### config.mk
export PLATFORM = ihp-sg13g2
export DESIGN_NAME = program_loader
export DESIGN_NICKNAME = d
export VERILOG_FILES = /design/src/rtl/program_loader.sv
export SDC_FILE = /design/constraint.sdc
export NUM_CORES = 1
export LEC_CHECK = 0
export BUFFER_PORTS_ARGS = -buffer_cell sg13g2_buf_2
export CELL_PAD_IN_SITES_DETAIL_PLACEMENT = 1
export CELL_PAD_IN_SITES_GLOBAL_PLACEMENT = 2
export CORE_MARGIN = 22
export CORE_UTILIZATION = 39
export CTS_BUF_LIST = sg13g2_buf_2
export DETAILED_ROUTE_END_ITERATION = 16
export PLACE_DENSITY_LB_ADDON = 0.2
export REMOVE_ABC_BUFFERS = 1
export SYNTH_ARGS = -nofsm -noshare
export SYNTH_HDL_FRONTEND = slang
export SYNTH_SLANG_ARGS = --single-unit
### constraint.sdc
create_clock -name clk -period 1.7 [get_ports clk]
set_input_delay 0.17 -clock clk [delete_from_list [all_inputs] [get_ports clk]]
set_output_delay 0.17 -clock clk [all_outputs]
set_load 0.05 [all_outputs]
### src/rtl/program_loader.sv
// Boot/IO loader: pulls a length-prefixed program image from the UART into instruction RAM,
// starts the core, then streams a fixed data-RAM window back out as little-endian bytes.
module program_loader #(
  parameter logic [31:0] DUMP_BASE  = 32'h0000_0000,
  parameter int unsigned DUMP_WORDS = 16
) (
  input  logic        clk,
  input  logic        rstn,
  input  logic [7:0]  rx_data,
  input  logic        rx_valid,
  output logic        rx_ready,
  output logic        wr_en_instr,
  output logic [31:0] addr_in_instr,
  output logic [31:0] data_in_instr,
  output logic        core_start,
  input  logic        core_end,
  output logic        memread_io,
  output logic        memwrite_io,
  output logic [31:0] addr_io,
  input  logic [31:0] data_from_memory_io,
  input  logic        data_ready_io,
  output logic [7:0]  tx_data,
  output logic        tx_valid,
  input  logic        tx_ready,
  output logic        done
);

  typedef enum logic [3:0] {
    ST_HDR, ST_LOAD, ST_WRITE, ST_RUN, ST_RD, ST_RDGAP, ST_RDWAIT, ST_TX, ST_FIN
  } state_t;

  state_t      state_r, state_s;
  logic [1:0]  byte_idx_r, byte_idx_s;
  logic [31:0] word_r, word_s;
  logic [31:0] addr_r, addr_s;
  logic [31:0] remaining_r, remaining_s;
  logic [31:0] raddr_r, raddr_s;
  logic [31:0] cnt_r, cnt_s;
  logic [31:0] shift_r, shift_s;
  logic        rx_ready_r, wr_en_r, core_start_r, memread_r, tx_valid_r, done_r;
  logic        rx_fire_s;

  function automatic logic [31:0] put_byte(input logic [31:0] w, input logic [1:0] idx,
                                           input logic [7:0] b);
    logic [31:0] r;
    r = w;
    case (idx)
      2'd0:    r[7:0]   = b;
      2'd1:    r[15:8]  = b;
      2'd2:    r[23:16] = b;
      2'd3:    r[31:24] = b;
      default: r        = w;
    endcase
    return r;
  endfunction

  assign rx_fire_s = rx_valid && rx_ready_r;

  // Next-state and datapath updates for the whole load / run / dump sequence.
  always_comb begin
    state_s     = state_r;
    byte_idx_s  = byte_idx_r;
    word_s      = word_r;
    addr_s      = addr_r;
    remaining_s = remaining_r;
    raddr_s     = raddr_r;
    cnt_s       = cnt_r;
    shift_s     = shift_r;
    case (state_r)
      ST_HDR: begin
        if (rx_fire_s) begin
          word_s     = put_byte(word_r, byte_idx_r, rx_data);
          byte_idx_s = byte_idx_r + 2'd1;
          if (byte_idx_r == 2'd3) begin
            if (word_s == 32'd0) begin
              state_s = ST_RUN;
            end else begin
              state_s     = ST_LOAD;
              addr_s      = 32'd0;
              remaining_s = word_s;
            end
          end else begin
            state_s = ST_HDR;
          end
        end else begin
          state_s = ST_HDR;
        end
      end
      ST_LOAD: begin
        if (rx_fire_s) begin
          word_s     = put_byte(word_r, byte_idx_r, rx_data);
          byte_idx_s = byte_idx_r + 2'd1;
          if (byte_idx_r == 2'd3) begin
            state_s = ST_WRITE;
          end else begin
            state_s = ST_LOAD;
          end
        end else begin
          state_s = ST_LOAD;
        end
      end
      ST_WRITE: begin
        addr_s      = addr_r + 32'd4;
        remaining_s = remaining_r - 32'd1;
        if (remaining_r == 32'd1) begin
          state_s = ST_RUN;
        end else begin
          state_s = ST_LOAD;
        end
      end
      ST_RUN: begin
        if (core_end) begin
          raddr_s = DUMP_BASE;
          cnt_s   = DUMP_WORDS;
          if (DUMP_WORDS == 32'd0) begin
            state_s = ST_FIN;
          end else begin
            state_s = ST_RD;
          end
        end else begin
          state_s = ST_RUN;
        end
      end
      ST_RD:    state_s = ST_RDGAP;
      // The RAM still shows ready the cycle after a request, so that cycle is skipped.
      ST_RDGAP: state_s = ST_RDWAIT;
      ST_RDWAIT: begin
        if (data_ready_io) begin
          shift_s    = data_from_memory_io;
          byte_idx_s = 2'd0;
          state_s    = ST_TX;
        end else begin
          state_s = ST_RDWAIT;
        end
      end
      ST_TX: begin
        if (tx_ready) begin
          shift_s    = {8'd0, shift_r[31:8]};
          byte_idx_s = byte_idx_r + 2'd1;
          if (byte_idx_r == 2'd3) begin
            raddr_s = raddr_r + 32'd4;
            cnt_s   = cnt_r - 32'd1;
            if (cnt_r == 32'd1) begin
              state_s = ST_FIN;
            end else begin
              state_s = ST_RD;
            end
          end else begin
            state_s = ST_TX;
          end
        end else begin
          state_s = ST_TX;
        end
      end
      ST_FIN:  state_s = ST_FIN;
      default: begin
        state_s    = ST_HDR;
        byte_idx_s = 2'd0;
      end
    endcase
  end

  // State, datapath and output registers; strobes are decoded from the next state.
  always_ff @(posedge clk or negedge rstn) begin
    if (!rstn) begin
      state_r      <= ST_HDR;
      byte_idx_r   <= 2'd0;
      word_r       <= 32'd0;
      addr_r       <= 32'd0;
      remaining_r  <= 32'd0;
      raddr_r      <= 32'd0;
      cnt_r        <= 32'd0;
      shift_r      <= 32'd0;
      rx_ready_r   <= 1'b1;
      wr_en_r      <= 1'b0;
      core_start_r <= 1'b0;
      memread_r    <= 1'b0;
      tx_valid_r   <= 1'b0;
      done_r       <= 1'b0;
    end else begin
      state_r      <= state_s;
      byte_idx_r   <= byte_idx_s;
      word_r       <= word_s;
      addr_r       <= addr_s;
      remaining_r  <= remaining_s;
      raddr_r      <= raddr_s;
      cnt_r        <= cnt_s;
      shift_r      <= shift_s;
      rx_ready_r   <= (state_s == ST_HDR) || (state_s == ST_LOAD);
      wr_en_r      <= (state_s == ST_WRITE);
      core_start_r <= state_s inside {ST_RUN, ST_RD, ST_RDGAP, ST_RDWAIT, ST_TX, ST_FIN};
      memread_r    <= (state_s == ST_RD);
      tx_valid_r   <= (state_s == ST_TX);
      done_r       <= (state_s == ST_FIN);
    end
  end

  assign rx_ready      = rx_ready_r;
  assign wr_en_instr   = wr_en_r;
  assign addr_in_instr = addr_r;
  assign data_in_instr = word_r;
  assign core_start    = core_start_r;
  assign memread_io    = memread_r;
  assign memwrite_io   = 1'b0;
  assign addr_io       = raddr_r;
  assign tx_data       = shift_r[7:0];
  assign tx_valid      = tx_valid_r;
  assign done          = done_r;

endmodule

==> key figures, run 1 <==
Logic synthesis
  – Most numerous cell in the Yosys netlist: dfrbpq_1
  – Synth area leader: dfrbpq_1
  – Synth Register Bits: 199
  – Register area share after synthesis: 49.71%
  – Synthesized area per cell: approximately 16 µm²
  – Synth Cell Area: around 20,000 µm²
  – Top post-synthesis cells by area: dfrbpq_1, o21ai_1, mux2_1
  – Synth cell types: 35
  – Top_reg_cell synth: dfrbpq_1
  – Synth cell count leaders: dfrbpq_1, o21ai_1, nand2_1, nor2_1, a21oi_1
  – Yosys warning total: 1
  – Post-Syn Instances: between 1,000 and 1,500
  – Yosys top cell area share: 49.71%

Pwr
  – Overall power: about 17 mW
  – Cell area power density: between 700 and 800 nW/µm²
  – Net load switching power: ~5.8 mW
  – Switching share of power: between 30% and 40%
  – Clock power frac: about 10%
  – Sequential share of power: 55.8%
  – VDD IR max: 14.21 mV
  – Combinational group share of total power: around a third
  – Lkg Pwr: approximately 1700 nW
  – Int Pwr: between 10 and 15 mW

Critical path
  – Critical path peak fanout: 8
  – Critical Path RT: slightly above 2 ns
  – Critical path's slowest cell: dfrbpq_2
  – Crit path DAT: approximately 2.0 ns
  – Critical-path cell list: buf_1, nand2b_2, mux2_1, nor3_1, and4_1, a21oi_2, buf_8, buf_2, o21ai_1, a21o_1
  – Worst Setup Path Type: reg -> reg
  – CP endpoint kind: register
  – Startpoint Class: register
  – Max incr delay on CP: approximately 0.25 ns

Cells and area
  – Share of post-route cells with drive strength above 1: between 10% and 20%
  – Nets: 1,576
  – Ant. Diodes: 0
  – Final core utilization: between 40% and 50%
  – Cell area after layout: approximately 23,000 µm²
  – Synthesis-to-layout area growth: 16.21%

Drt
  – Routed len/inst: 30.53 µm
  – Post-route DRC violation count: 0
  – First-iteration detailed-routing DRC count: between 400 and 500
  – Via count: 9,584
  – Total wire length: roughly 47,000 µm
  – Pre-antenna DRT Iters: 4
  – Vias per cell: 6.244
  – Post-route ant nets: 0

Floorplanning
  – Top Ports: roughly 160
  – Initial Utilization: 39.23%
  – FP Rows: roughly 60
  – Tap cells: 0
  – Die height: 268.2 µm
  – Die area: 71,960 µm²
  – Die span in x: 268.2 µm
  – Core Box Area: roughly 50,000 µm²

CTS
  – CTS Root Cell: buf_2
  – CTS tree: done
  – Clock-pin slew on the worst setup and hold paths: 0.09 ns
  – Clk sink count: between 150 and 200
  – Htree depth: 5
  – Cts bufs inserted: 49
  – Worst-skew pair later-pin latency: roughly 0.47 ns
  – Largest buffer count on any clock path: 3

Global routing
  – Global Route Usage Sum: under 10%
  – Vias in the first global route: a little over 10,000
  – Remaining Overflow, GRT: 0
  – Largest net degree at the start of global routing: 17
  – First-pass GRT wire length: just over 70,000 µm
  – Initial antenna violation count: 0

Placed design
  – GP Congestion: roughly 0.53
  – I/O Buffers: approximately 150
  – Placed cell area: about 22,000 µm²
  – Post-DP HPWL: around 36,000 µm

STA
  – Tcrit/Tclk final: between 90% and 100%
  – Max Fclk: 616.1 MHz
  – Least-Margin Pin Slew: just over 0.3 ns
  – Max_slew headroom: around 88%
  – Hold Fails Final Rpt: 0
  – Slew Viols, Final: 0
  – Setup Skew: 0.02406 ns
  – Crit path time final: about 1.6 ns
  – Final setup vio count: 0
  – Max-fanout violation count: 1
  – Worst hold slack: around 0.11 ns

Run
  – Max cap viols: 0

Hold path
  – Min-Delay Path Class: in -> async

Run status
  – Failing checks: fanout limit
  – Status: complete, but fails checks
==> metal layers <==
layer | routed length [µm] | global-route usage (%) | vias to the layer above
Metal1 | - | - | 4965
Metal5 | 21 | 0 | -
Metal2 | 25820 | 21.55 | 4500
Metal3 | 20240 | 13.22 | 117
Metal4 | 779 | 0.09606 | 2
==> worst paths after layout <==
check | to | start | cells past startpoint | slack (ns)
max | addr_in_instr[6] | byte_idx_r[1] | 10 | 0.08
min in group clk | rx_ready | core_end | 5 | 0.12
min reg2reg | shift_r[18] | shift_r[18] | 2 | 0.29
max in group asynchronous | remaining_r[20] | rstn | 3 | 1.14
max reg2reg | addr_in_instr[6] | byte_idx_r[1] | 10 | 0.08
min | addr_io[17] | rstn | 2 | 0.11
==> power by group through the flow <==
| stage | sequential [mW] | clock [mW] | combinational [mW] |
|---|---|---|---|
| 6_report | 9.46 | 1.73 | 5.78 |
| 5_1_grt | 9.61 | 1.97 | 6.33 |
| 4_1_cts | 9.47 | 1.79 | 5.81 |
| 3_5_place_dp | 9.61 | 0 | 5.73 |
| 3_3_place_gp | 9.57 | 0 | 5.65 |
| 2_1_floorplan | 10.7 | 0 | 2.45 |
==> flip-flops by register name, indices dropped and copies added (netlist names) <==
signal,count
addr_in_instr,30
state_r,3
cnt_r,32
wr_en_instr,1
data_in_instr,32
byte_idx_r,2
remaining_r,32
done,1
addr_io,30
core_start,1
shift_r,32
rx_ready,1
memread_io,1
tx_valid,1
==> stage by stage <==
| stage | setup TNS, ns | instances | setup WS [ns] |
|---|---|---|---|
| after global placement | -0.03276 | 1429 | -0.03276 |
| after CTS | 0 | 1525 | 0.002129 |
| after floorplan | -70.07 | 1093 | -0.9375 |
| after detailed placement | -1.324 | 1429 | -0.06550 |
| after global routing | -0.03987 | 1535 | -0.01372 |
| final | 0 | 1535 | 0.07681 |
==> cell families (layout without fill, tap and decap cells) <==
logic type,Yosys count,in the layout,share of synthesized area [%]
AOI/OAI and AO/OA,261,261,12.64
xor gates and xnor gates,28,28,2.072
buffers and inverters,138,468,6.208
DFF,199,199,49.71
muxes,59,59,5.459
other,1,5,0.03701
and+or+nand+nor,515,515,23.87
==> layout by cell type, fill, tap and decap left out, types with 3 or more instances in the layout <==
master,Yosys,layout
nor3_1,32,32
and2_1,41,41
buf_4,8,11
nand2_1,130,130
nor4_2,6,7
dfrbpq_2,0,3
a21oi_1,82,81
buf_1,71,152
tielo,1,5
buf_8,10,8
nand2b_1,21,19
mux2_1,59,59
nor4_1,15,14
nor2_2,3,3
nand2_2,4,4
o21ai_1,142,142
a21o_1,17,15
xnor2_1,16,16
nand3b_1,6,6
nand3_1,70,70
nand4_1,24,24
a221oi_1,4,4
nor2b_1,11,10
dlygate4sd3_1,0,41
dfrbpq_1,199,196
nor2_1,93,93
xor2_1,12,12
or4_1,13,13
and3_1,4,4
and4_1,11,10
buf_2,23,223
or3_1,11,11
a22oi_1,16,16
nor3_2,6,6
or2_1,13,12
inv_1,26,33
==> cell type report <==
type / count / area, µm²
tie: 5 / 36.29
sequential: 199 / 9754
timing repair buffer: 386 / 3700
clock inverter: 7 / 38.10
multi-input combinational: 863 / 8676
clock buffer: 49 / 444.5
inverter: 26 / 141.5
fill: 3437 / 27200
==> worst max-delay path: cells and delay by family, from the launching register on <==
| family | cells | cell delay [ns] |
|---|---|---|
| AOI/OAI and AO/OA | 3 | 0.34 |
| buffers and inverters | 3 | 0.32 |
| DFF | 1 | 0.25 |
| muxes | 1 | 0.17 |
| and+or+nand+nor | 3 | 0.43 |
==> what timing repair did <==
item,4_1_cts,5_1_grt
gates resized for setup,4,13
pin swaps,1,4
endpoints found under the hold margin,40,5
setup buffers,3,6
hold buffers,37,4
setup endpoints to repair,47,51
Note: power is estimated with default switching activity, not from simulation.
==> run 2, diff against run 1 <==
--- a/config.mk
+++ b/config.mk
@@ -8,8 +8,9 @@
 export BUFFER_PORTS_ARGS = -buffer_cell sg13g2_buf_2
 export CELL_PAD_IN_SITES_DETAIL_PLACEMENT = 1
 export CELL_PAD_IN_SITES_GLOBAL_PLACEMENT = 2
+export CORE_ASPECT_RATIO = 1.4
 export CORE_MARGIN = 22
-export CORE_UTILIZATION = 39
+export CORE_UTILIZATION = 36
 export CTS_BUF_LIST = sg13g2_buf_2
 export DETAILED_ROUTE_END_ITERATION = 16
 export PLACE_DENSITY_LB_ADDON = 0.2
==> constraint.sdc (replaced) <==
create_clock -name clk -period 1.4 [get_ports clk]
set_input_delay 0.14 -clock clk [delete_from_list [all_inputs] [get_ports clk]]
set_output_delay 0.14 -clock clk [all_outputs]
set_load 0.05 [all_outputs]
==> run 2 against run 1 <==
Effect of this change:
- final cell count is 13% higher
- sequential cell count did not move
- the flow finishes with violations (fanout limit, setup timing)
- largest cell class unchanged
- maximum frequency is 0.12% higher
- register-to-register slack lost 0.30 ns
- largest power group unchanged
- worst hold slack worse by 0.037 ns
- setup slack worse by 0.30 ns
==> key figures, run 2 (synthesis gave the netlist of run 1 again) <==
Run status
  – Status: complete, but fails checks
  – Failing checks: fanout limit, setup timing

STA
  – Hold Fails Final Rpt: 0
  – Tcrit/Tclk final: 115.8%
  – Slew Viols, Final: 0
  – Worst hold slack: 0.07505 ns
  – Post-route setup TNS: -10.64 ns
  – RSZ-0062 raised after global routing: true
  – Max_slew headroom: between 80% and 90%
  – Slack of the critical path: -0.2213 ns
  – Setup Skew: around 0.037 ns
  – Final setup vio count: 85
  – Crit path time final: around 1.6 ns
  – Max-fanout violation count: 1
  – Least-Margin Pin Slew: roughly 0.26 ns
  – Max Fclk: 616.8 MHz

Critical path
  – Critical-path cell list: buf_4, buf_2, nand4_1, a22oi_1, and4_1, a21o_2, buf_2, buf_8, buf_8, nand3_1, nand3_1
  – Critical path's slowest cell: dfrbpq_2
  – Startpoint Class: register
  – Critical Path RT: roughly 1.8 ns
  – Crit path DAT: roughly 2 ns
  – Buf+Inv Stages, Crit Path: 5
  – Worst Setup Path Type: reg -> reg
  – CP endpoint kind: register
  – Crit path max-delay family: simple AND/OR/NAND/NOR gates
  – Max incr delay on CP: 0.23 ns
  – Critical path peak fanout: 7

Pwr
  – Cell area power density: roughly 860 nW/µm²
  – VDD IR max: ~16 mV
  – Lkg Pwr: 1754 nW

Drt
  – Post-route ant nets: 0
  – Routed Metal4 length: 691 µm
  – Metal2 WL: 30,520 µm
  – Total wire length: approximately 51,000 µm
  – First-iteration detailed-routing DRC count: between 400 and 500
  – Vias per cell: between 5 and 6
  – Metal3 wire length: 20,180 µm
  – Routed len/inst: between 20 and 30 µm
  – Post-route DRC violation count: 0
  – Pre-antenna DRT Iters: 4
  – Via count: slightly above 10,000
  – Highest routed layer: Metal5

Cells and area
  – Fillcell total: 3,730
  – Highest-count cells in the layout ignoring fill and taps: buf_2, buf_1, dfrbpq_1, o21ai_1, nand2_1
  – Ant. Diodes: 0
  – Commonest non-fill, non-tap cell in the layout: buf_2
  – Synthesis-to-layout area growth: 29.45%
  – Final core utilization: between 40% and 50%
  – Nets: about 1,800
  – Share of post-route cells with drive strength above 1: between 20% and 30%

CTS
  – Clock-pin slew on the worst setup and hold paths: around 0.08 ns
  – CTS Root Cell: buf_2
  – Clk sink count: 199
  – Cts bufs inserted: ~50
  – Largest buffer count on any clock path: 3
  – Worst-skew pair later-pin latency: between 0.5 and 0.6 ns
  – CTS tree: done
  – Htree depth: 5

Placed design
  – Post-DP HPWL: 40,060 µm
  – GP Congestion: 0.5234
  – I/O Buffers: about 150

Global routing
  – Largest net degree at the start of global routing: 17
  – Vias in the first global route: 10,910
  – Initial antenna violation count: 1
  – Global Route Usage Sum: slightly below 9%
  – Remaining Overflow, GRT: 0
  – First-pass GRT wire length: 77,820 µm

Floorplanning
  – FP Rows: approximately 70
  – Die height: roughly 320 µm
  – Initial Utilization: approximately 37%
  – Core Box Area: 53,560 µm²
  – Tap cells: 0
  – Die area: 77,240 µm²
  – Top Ports: 157
  – Die span in x: 241.3 µm

Hold path
  – Min-Delay Path Class: in -> reg

Run
  – Max cap viols: 0
==> run 2: layout make-up <==
| class | instances | area (µm²) | area share, % |
|---|---|---|---|
| Tie cell | 5 | 36.29 | 0.1429 |
| Timing Repair Buffer | 589 | 6080 | 23.95 |
| Inverter | 26 | 141.5 | 0.5575 |
| Clock buffer | 49 | 444.5 | 1.751 |
| Sequential cell | 199 | 9756 | 38.43 |
| Clock inverter | 7 | 38.10 | 0.1501 |
| Multi-Input combinational cell | 863 | 8891 | 35.02 |
==> run 2: power breakdown <==
| part | internal (mW) | switching (mW) |
|---|---|---|
| combinational | 3.43 | 5.12 |
| clock | 0.714 | 1.37 |
| sequential | 10.3 | 0.936 |
| total | 14.5 | 7.42 |
==> run 2: routing by layer <==
layer	global-route usage (%)	up-vias
Metal1	-	5394
Metal2	23.91	4863
Metal3	12.32	120
Metal4	0	2
Metal5	0	-
==> run 2: path summary, 6_finish.rpt <==
path / from / to / slack [ns] / cells past startpoint
max: byte_idx_r[0] / remaining_r[16] / -0.22 / 11
min: tx_ready / cnt_r[2] / 0.08 / 6
max reg2reg: byte_idx_r[0] / remaining_r[16] / -0.22 / 11
min reg2reg: shift_r[28] / shift_r[28] / 0.29 / 2
max in group asynchronous: rstn / state_r[1] / 0.58 / 5
min in group asynchronous: rstn / shift_r[6] / 0.40 / 3
==> run 2: worst reg2reg max path, stage by stage (launching register included) <==
cell      delay [ns]
dfrbpq_2        0.23
buf_4           0.11
buf_2           0.10
nand4_1         0.15
a22oi_1         0.15
and4_1          0.22
a21o_2          0.16
buf_2           0.10
buf_8           0.09
buf_8           0.07
nand3_1         0.08
nand3_1         0.05
==> run 2: timing repair <==
item,CTS,global route
endpoints found under the hold margin,44,8
setup endpoints to repair,127,147
resized for setup,74,53
setup buffers,22,18
gates cloned,0,0
pin swaps,50,34
hold buffers,39,4
==> run 2: stage by stage <==
stage	worst slack [ns]	total power, mW	std cells	area (µm²)
floorplan	-1.238	15.90	1093	18560
global placement	-0.2683	19.36	1602	23180
detailed placement	-0.2980	19.52	1602	23180
CTS	-0.1540	21.82	1718	24900
global route	-0.2781	23.10	1738	25390
finish	-0.2213	21.89	1738	25390
==> run 3, diff against run 2 <==
--- a/config.mk
+++ b/config.mk
@@ -5,12 +5,13 @@
 export SDC_FILE = /design/constraint.sdc
 export NUM_CORES = 1
 export LEC_CHECK = 0
+export ABC_AREA = 1
 export BUFFER_PORTS_ARGS = -buffer_cell sg13g2_buf_2
 export CELL_PAD_IN_SITES_DETAIL_PLACEMENT = 1
 export CELL_PAD_IN_SITES_GLOBAL_PLACEMENT = 2
 export CORE_ASPECT_RATIO = 1.4
 export CORE_MARGIN = 22
-export CORE_UTILIZATION = 36
+export CORE_UTILIZATION = 34
 export CTS_BUF_LIST = sg13g2_buf_2
 export DETAILED_ROUTE_END_ITERATION = 16
 export PLACE_DENSITY_LB_ADDON = 0.2
==> run 3 against run 2 <==
Effect of this change:
- combinational power is 47% higher
- power is 20% higher
- final area is 10% higher
- maximum frequency is 30% lower
- critical path type unchanged
- worst hold slack worse by 0.021 ns
- the flow still finishes with violations (fanout limit, setup timing)
- final cell count up 19%
- largest cell class unchanged
- synthesized area down 5.4%
- synthesized cell count increased by 4.9%
- first-iteration DRC count rose by 1.6%
- clock skew fell by 0.015 ns
- critical path depth is 10 higher
- global-route usage increased by 0.37 points
==> key figures, run 3 <==
CTS
  – Cts bufs inserted: between 40 and 50
  – Largest buffer count on any clock path: 3
  – Clk sink count: 199
  – Worst-skew pair later-pin latency: 0.50 ns
  – CTS tree: done
  – CTS Root Cell: buf_2
  – Htree depth: 5
  – Clock-pin slew on the worst setup and hold paths: roughly 0.080 ns

Run
  – Max cap viols: 0

Global routing
  – Metal4 Usage GRT: less than 1%
  – GR Util Metal2: 25.09%
  – First-pass GRT wire length: ~80,000 µm
  – Grt Metal3 use: between 10% and 20%
  – Vias in the first global route: ~12,000
  – Global Route Usage Sum: under 10%
  – Largest net degree at the start of global routing: 17
  – Initial antenna violation count: 1
  – Remaining Overflow, GRT: 0
  – Global route hottest layer: Metal2

STA
  – Tcrit/Tclk final: 164.4%
  – Hold Fails Final Rpt: 0
  – Least-Margin Pin Slew: approximately 0.28 ns
  – Max_slew headroom: around nine tenths
  – Crit path time final: between 2 and 2.5 ns
  – Slack of the critical path: -0.9015 ns
  – Setup Skew: between 0.02 and 0.025 ns
  – RSZ-0062 raised after global routing: true
  – Max-fanout violation count: 1
  – Worst hold slack: between 0.05 and 0.06 ns
  – Max Fclk: around 430 MHz
  – Final setup vio count: approximately 140
  – Slew Viols, Final: 0

Logic synthesis
  – Yosys top cell area share: a little over half
  – Synthesized area per cell: around 15 µm²
  – Post-Syn Instances: around 1,300
  – Yosys warning total: 1
  – Top post-synthesis cells by area: dfrbpq_1, o21ai_1, nand2_1
  – Synth Cell Area: roughly 19,000 µm²
  – Most numerous cell in the Yosys netlist: dfrbpq_1
  – Register area share after synthesis: 52.56%
  – Top_reg_cell synth: dfrbpq_1
  – Synth cell count leaders: dfrbpq_1, o21ai_1, nand2_1, inv_1, nor2_1
  – Synth Register Bits: 199
  – Synth cell types: 31
  – Synth area leader: dfrbpq_1

Drt
  – Post-route DRC violation count: 0
  – Vias per cell: 5.442
  – Routed len/inst: roughly 26 µm
  – First-iteration detailed-routing DRC count: ~440
  – Pre-antenna DRT Iters: 4
  – Via count: approximately 11,000
  – Post-route ant nets: 0
  – Total wire length: 54,500 µm

Pwr
  – Cell area power density: 937.3 nW/µm²
  – Lkg Pwr: approximately 1600 nW
  – VDD IR max: 13.01 mV

Critical path
  – Buf+Inv Stages, Crit Path: 4
  – Crit path DAT: roughly 2.7 ns
  – Startpoint Class: register
  – Crit path max-delay family: simple AND/OR/NAND/NOR gates
  – CP endpoint kind: register
  – Critical-path cell list: nor2_2, nand2b_1, nor2_2, buf_1, nand2_2, nor2_2, buf_1, nand2b_2, nor4_2, nand2b_1, buf_1, nor4_2, nand2_2, nor2_2, nand2_2, nor3_2, nand2_2, nor2_2, buf_1, o21ai_1, o21ai_1
  – Critical path peak fanout: 4
  – Critical path's slowest cell: dfrbpq_2
  – Critical Path RT: around 1.8 ns
  – Cell repeated most along the worst path: nor2_2
  – Max incr delay on CP: approximately 0.21 ns
  – Worst Setup Path Type: reg -> reg

Cells and area
  – Final core utilization: approximately 52%
  – Share of post-route cells with drive strength above 1: 28.71%
  – Synthesis-to-layout area growth: 50.73%
  – Fillcell total: between 3,000 and 4,000
  – Ant. Diodes: 0
  – Nets: roughly 2,100
  – Highest-count cells in the layout ignoring fill and taps: buf_1, buf_2, dfrbpq_1, o21ai_1, inv_1
  – Commonest non-fill, non-tap cell in the layout: buf_1

Floorplanning
  – FP Rows: 72
  – Die height: 320.4 µm
  – Initial Utilization: roughly a third
  – Die span in x: ~240 µm
  – Top Ports: roughly 160
  – Die area: between 70,000 and 80,000 µm²
  – Tap cells: 0
  – Core Box Area: around 54,000 µm²

Hold path
  – Min-Delay Path Class: in -> reg

Placed design
  – Post-DP HPWL: around 38,000 µm
  – GP Congestion: 0.5184
  – I/O Buffers: around 150

Run status
  – Status: complete, but fails checks
  – Failing checks: fanout limit, setup timing
-- run 3: cell count changes after synthesis, moves of 13 or more --
cell,change
mux2_1,-59
buf_2,-21
inv_1,+135
or4_1,-13
nand2b_1,+19
nor2_1,+25
or2_1,-13
o21ai_1,+38
and2_1,-33
nand2_1,+42
-- run 3: final timing paths --
check | slack, ns | startpoint | to | depth (start not counted)
setup / recovery | -0.90 | cnt_r[1] | cnt_r[21] | 21
hold / removal | 0.05 | rx_data[2] | data_in_instr[26] | 4
max in group asynchronous | 0.51 | rstn | addr_io[5] | 4
min in group asynchronous | 0.32 | rstn | addr_in_instr[20] | 2
hold reg to reg | 0.31 | remaining_r[23] | remaining_r[23] | 2
setup reg to reg | -0.90 | cnt_r[1] | cnt_r[21] | 21
-- run 3: kinds of logic after synthesis --
| logic type | count (synthesis) | synth area share, % |
|---|---|---|
| and+or+nand+nor | 512 | 23.58 |
| AOI/OAI and AO/OA | 306 | 15.44 |
| buffers and inverters | 231 | 7.522 |
| DFF | 199 | 52.56 |
| xor gates and xnor gates | 11 | 0.8608 |
| other | 1 | 0.03913 |
-- run 3: repair_timing --
item,CTS,global route
setup buffers,186,134
setup endpoints to repair,164,167
gates resized for setup,135,283
gates cloned,0,0
hold buffers,36,5
endpoints found under the hold margin,40,6
pin swaps,34,93
-- run 3: worst reg2reg max path, stage by stage, from the launching register on --
cell and delay (ns):
dfrbpq_2 0.21, nor2_2 0.07, nand2b_1 0.11, nor2_2 0.08, buf_1 0.08, nand2_2 0.07, nor2_2 0.09, buf_1 0.09
nand2b_2 0.05, nor4_2 0.11, nand2b_1 0.14, buf_1 0.10, nor4_2 0.13, nand2_2 0.13, nor2_2 0.09, nand2_2 0.11
nor3_2 0.14, nand2_2 0.07, nor2_2 0.09, buf_1 0.09, o21ai_1 0.06, o21ai_1 0.05
-- run 3: per-stage QoR --
stage	cells	setup WS (ns)	total power [mW]	setup TNS (ns)	area, µm²
after floorplan	1194	-2.385	16.96	-264.90	18060
after global placement	1788	-0.7224	21.25	-69.63	23030
after detailed placement	1789	-0.8116	21.48	-77.78	23040
after CTS	2065	-0.7335	24.30	-55.00	25990
after global routing	2069	-1.089	27.75	-92.69	27960
final	2069	-0.9015	26.21	-71.08	27960
-- run 3: power by group --
| part | switching (mW) | internal [mW] |
|---|---|---|
| logic | 7.21 | 5.39 |
| registers | 0.796 | 10.7 |
| clock network | 1.38 | 0.714 |
| total | 9.38 | 16.8 |
-- run 3: cell type report --
type | count | area [µm²] | share of cell area (%)
clock inverter | 7 | 38.10 | 0.1363
sequential | 199 | 9767 | 34.93
clock buffer | 49 | 444.5 | 1.590
tie | 5 | 36.29 | 0.1298
timing repair buffer | 819 | 8568 | 30.64
inverter | 161 | 939.9 | 3.362
multi-input combinational | 829 | 8165 | 29.20
-- run 3: routing by layer --
layer	wire length [µm]	share of wire (%)	vias to the layer above
Metal4	1277	2.3	2
Metal2	32680	60	5200
Metal1	-	-	5925
Metal3	20530	38	133
Metal5	14	0.026	-
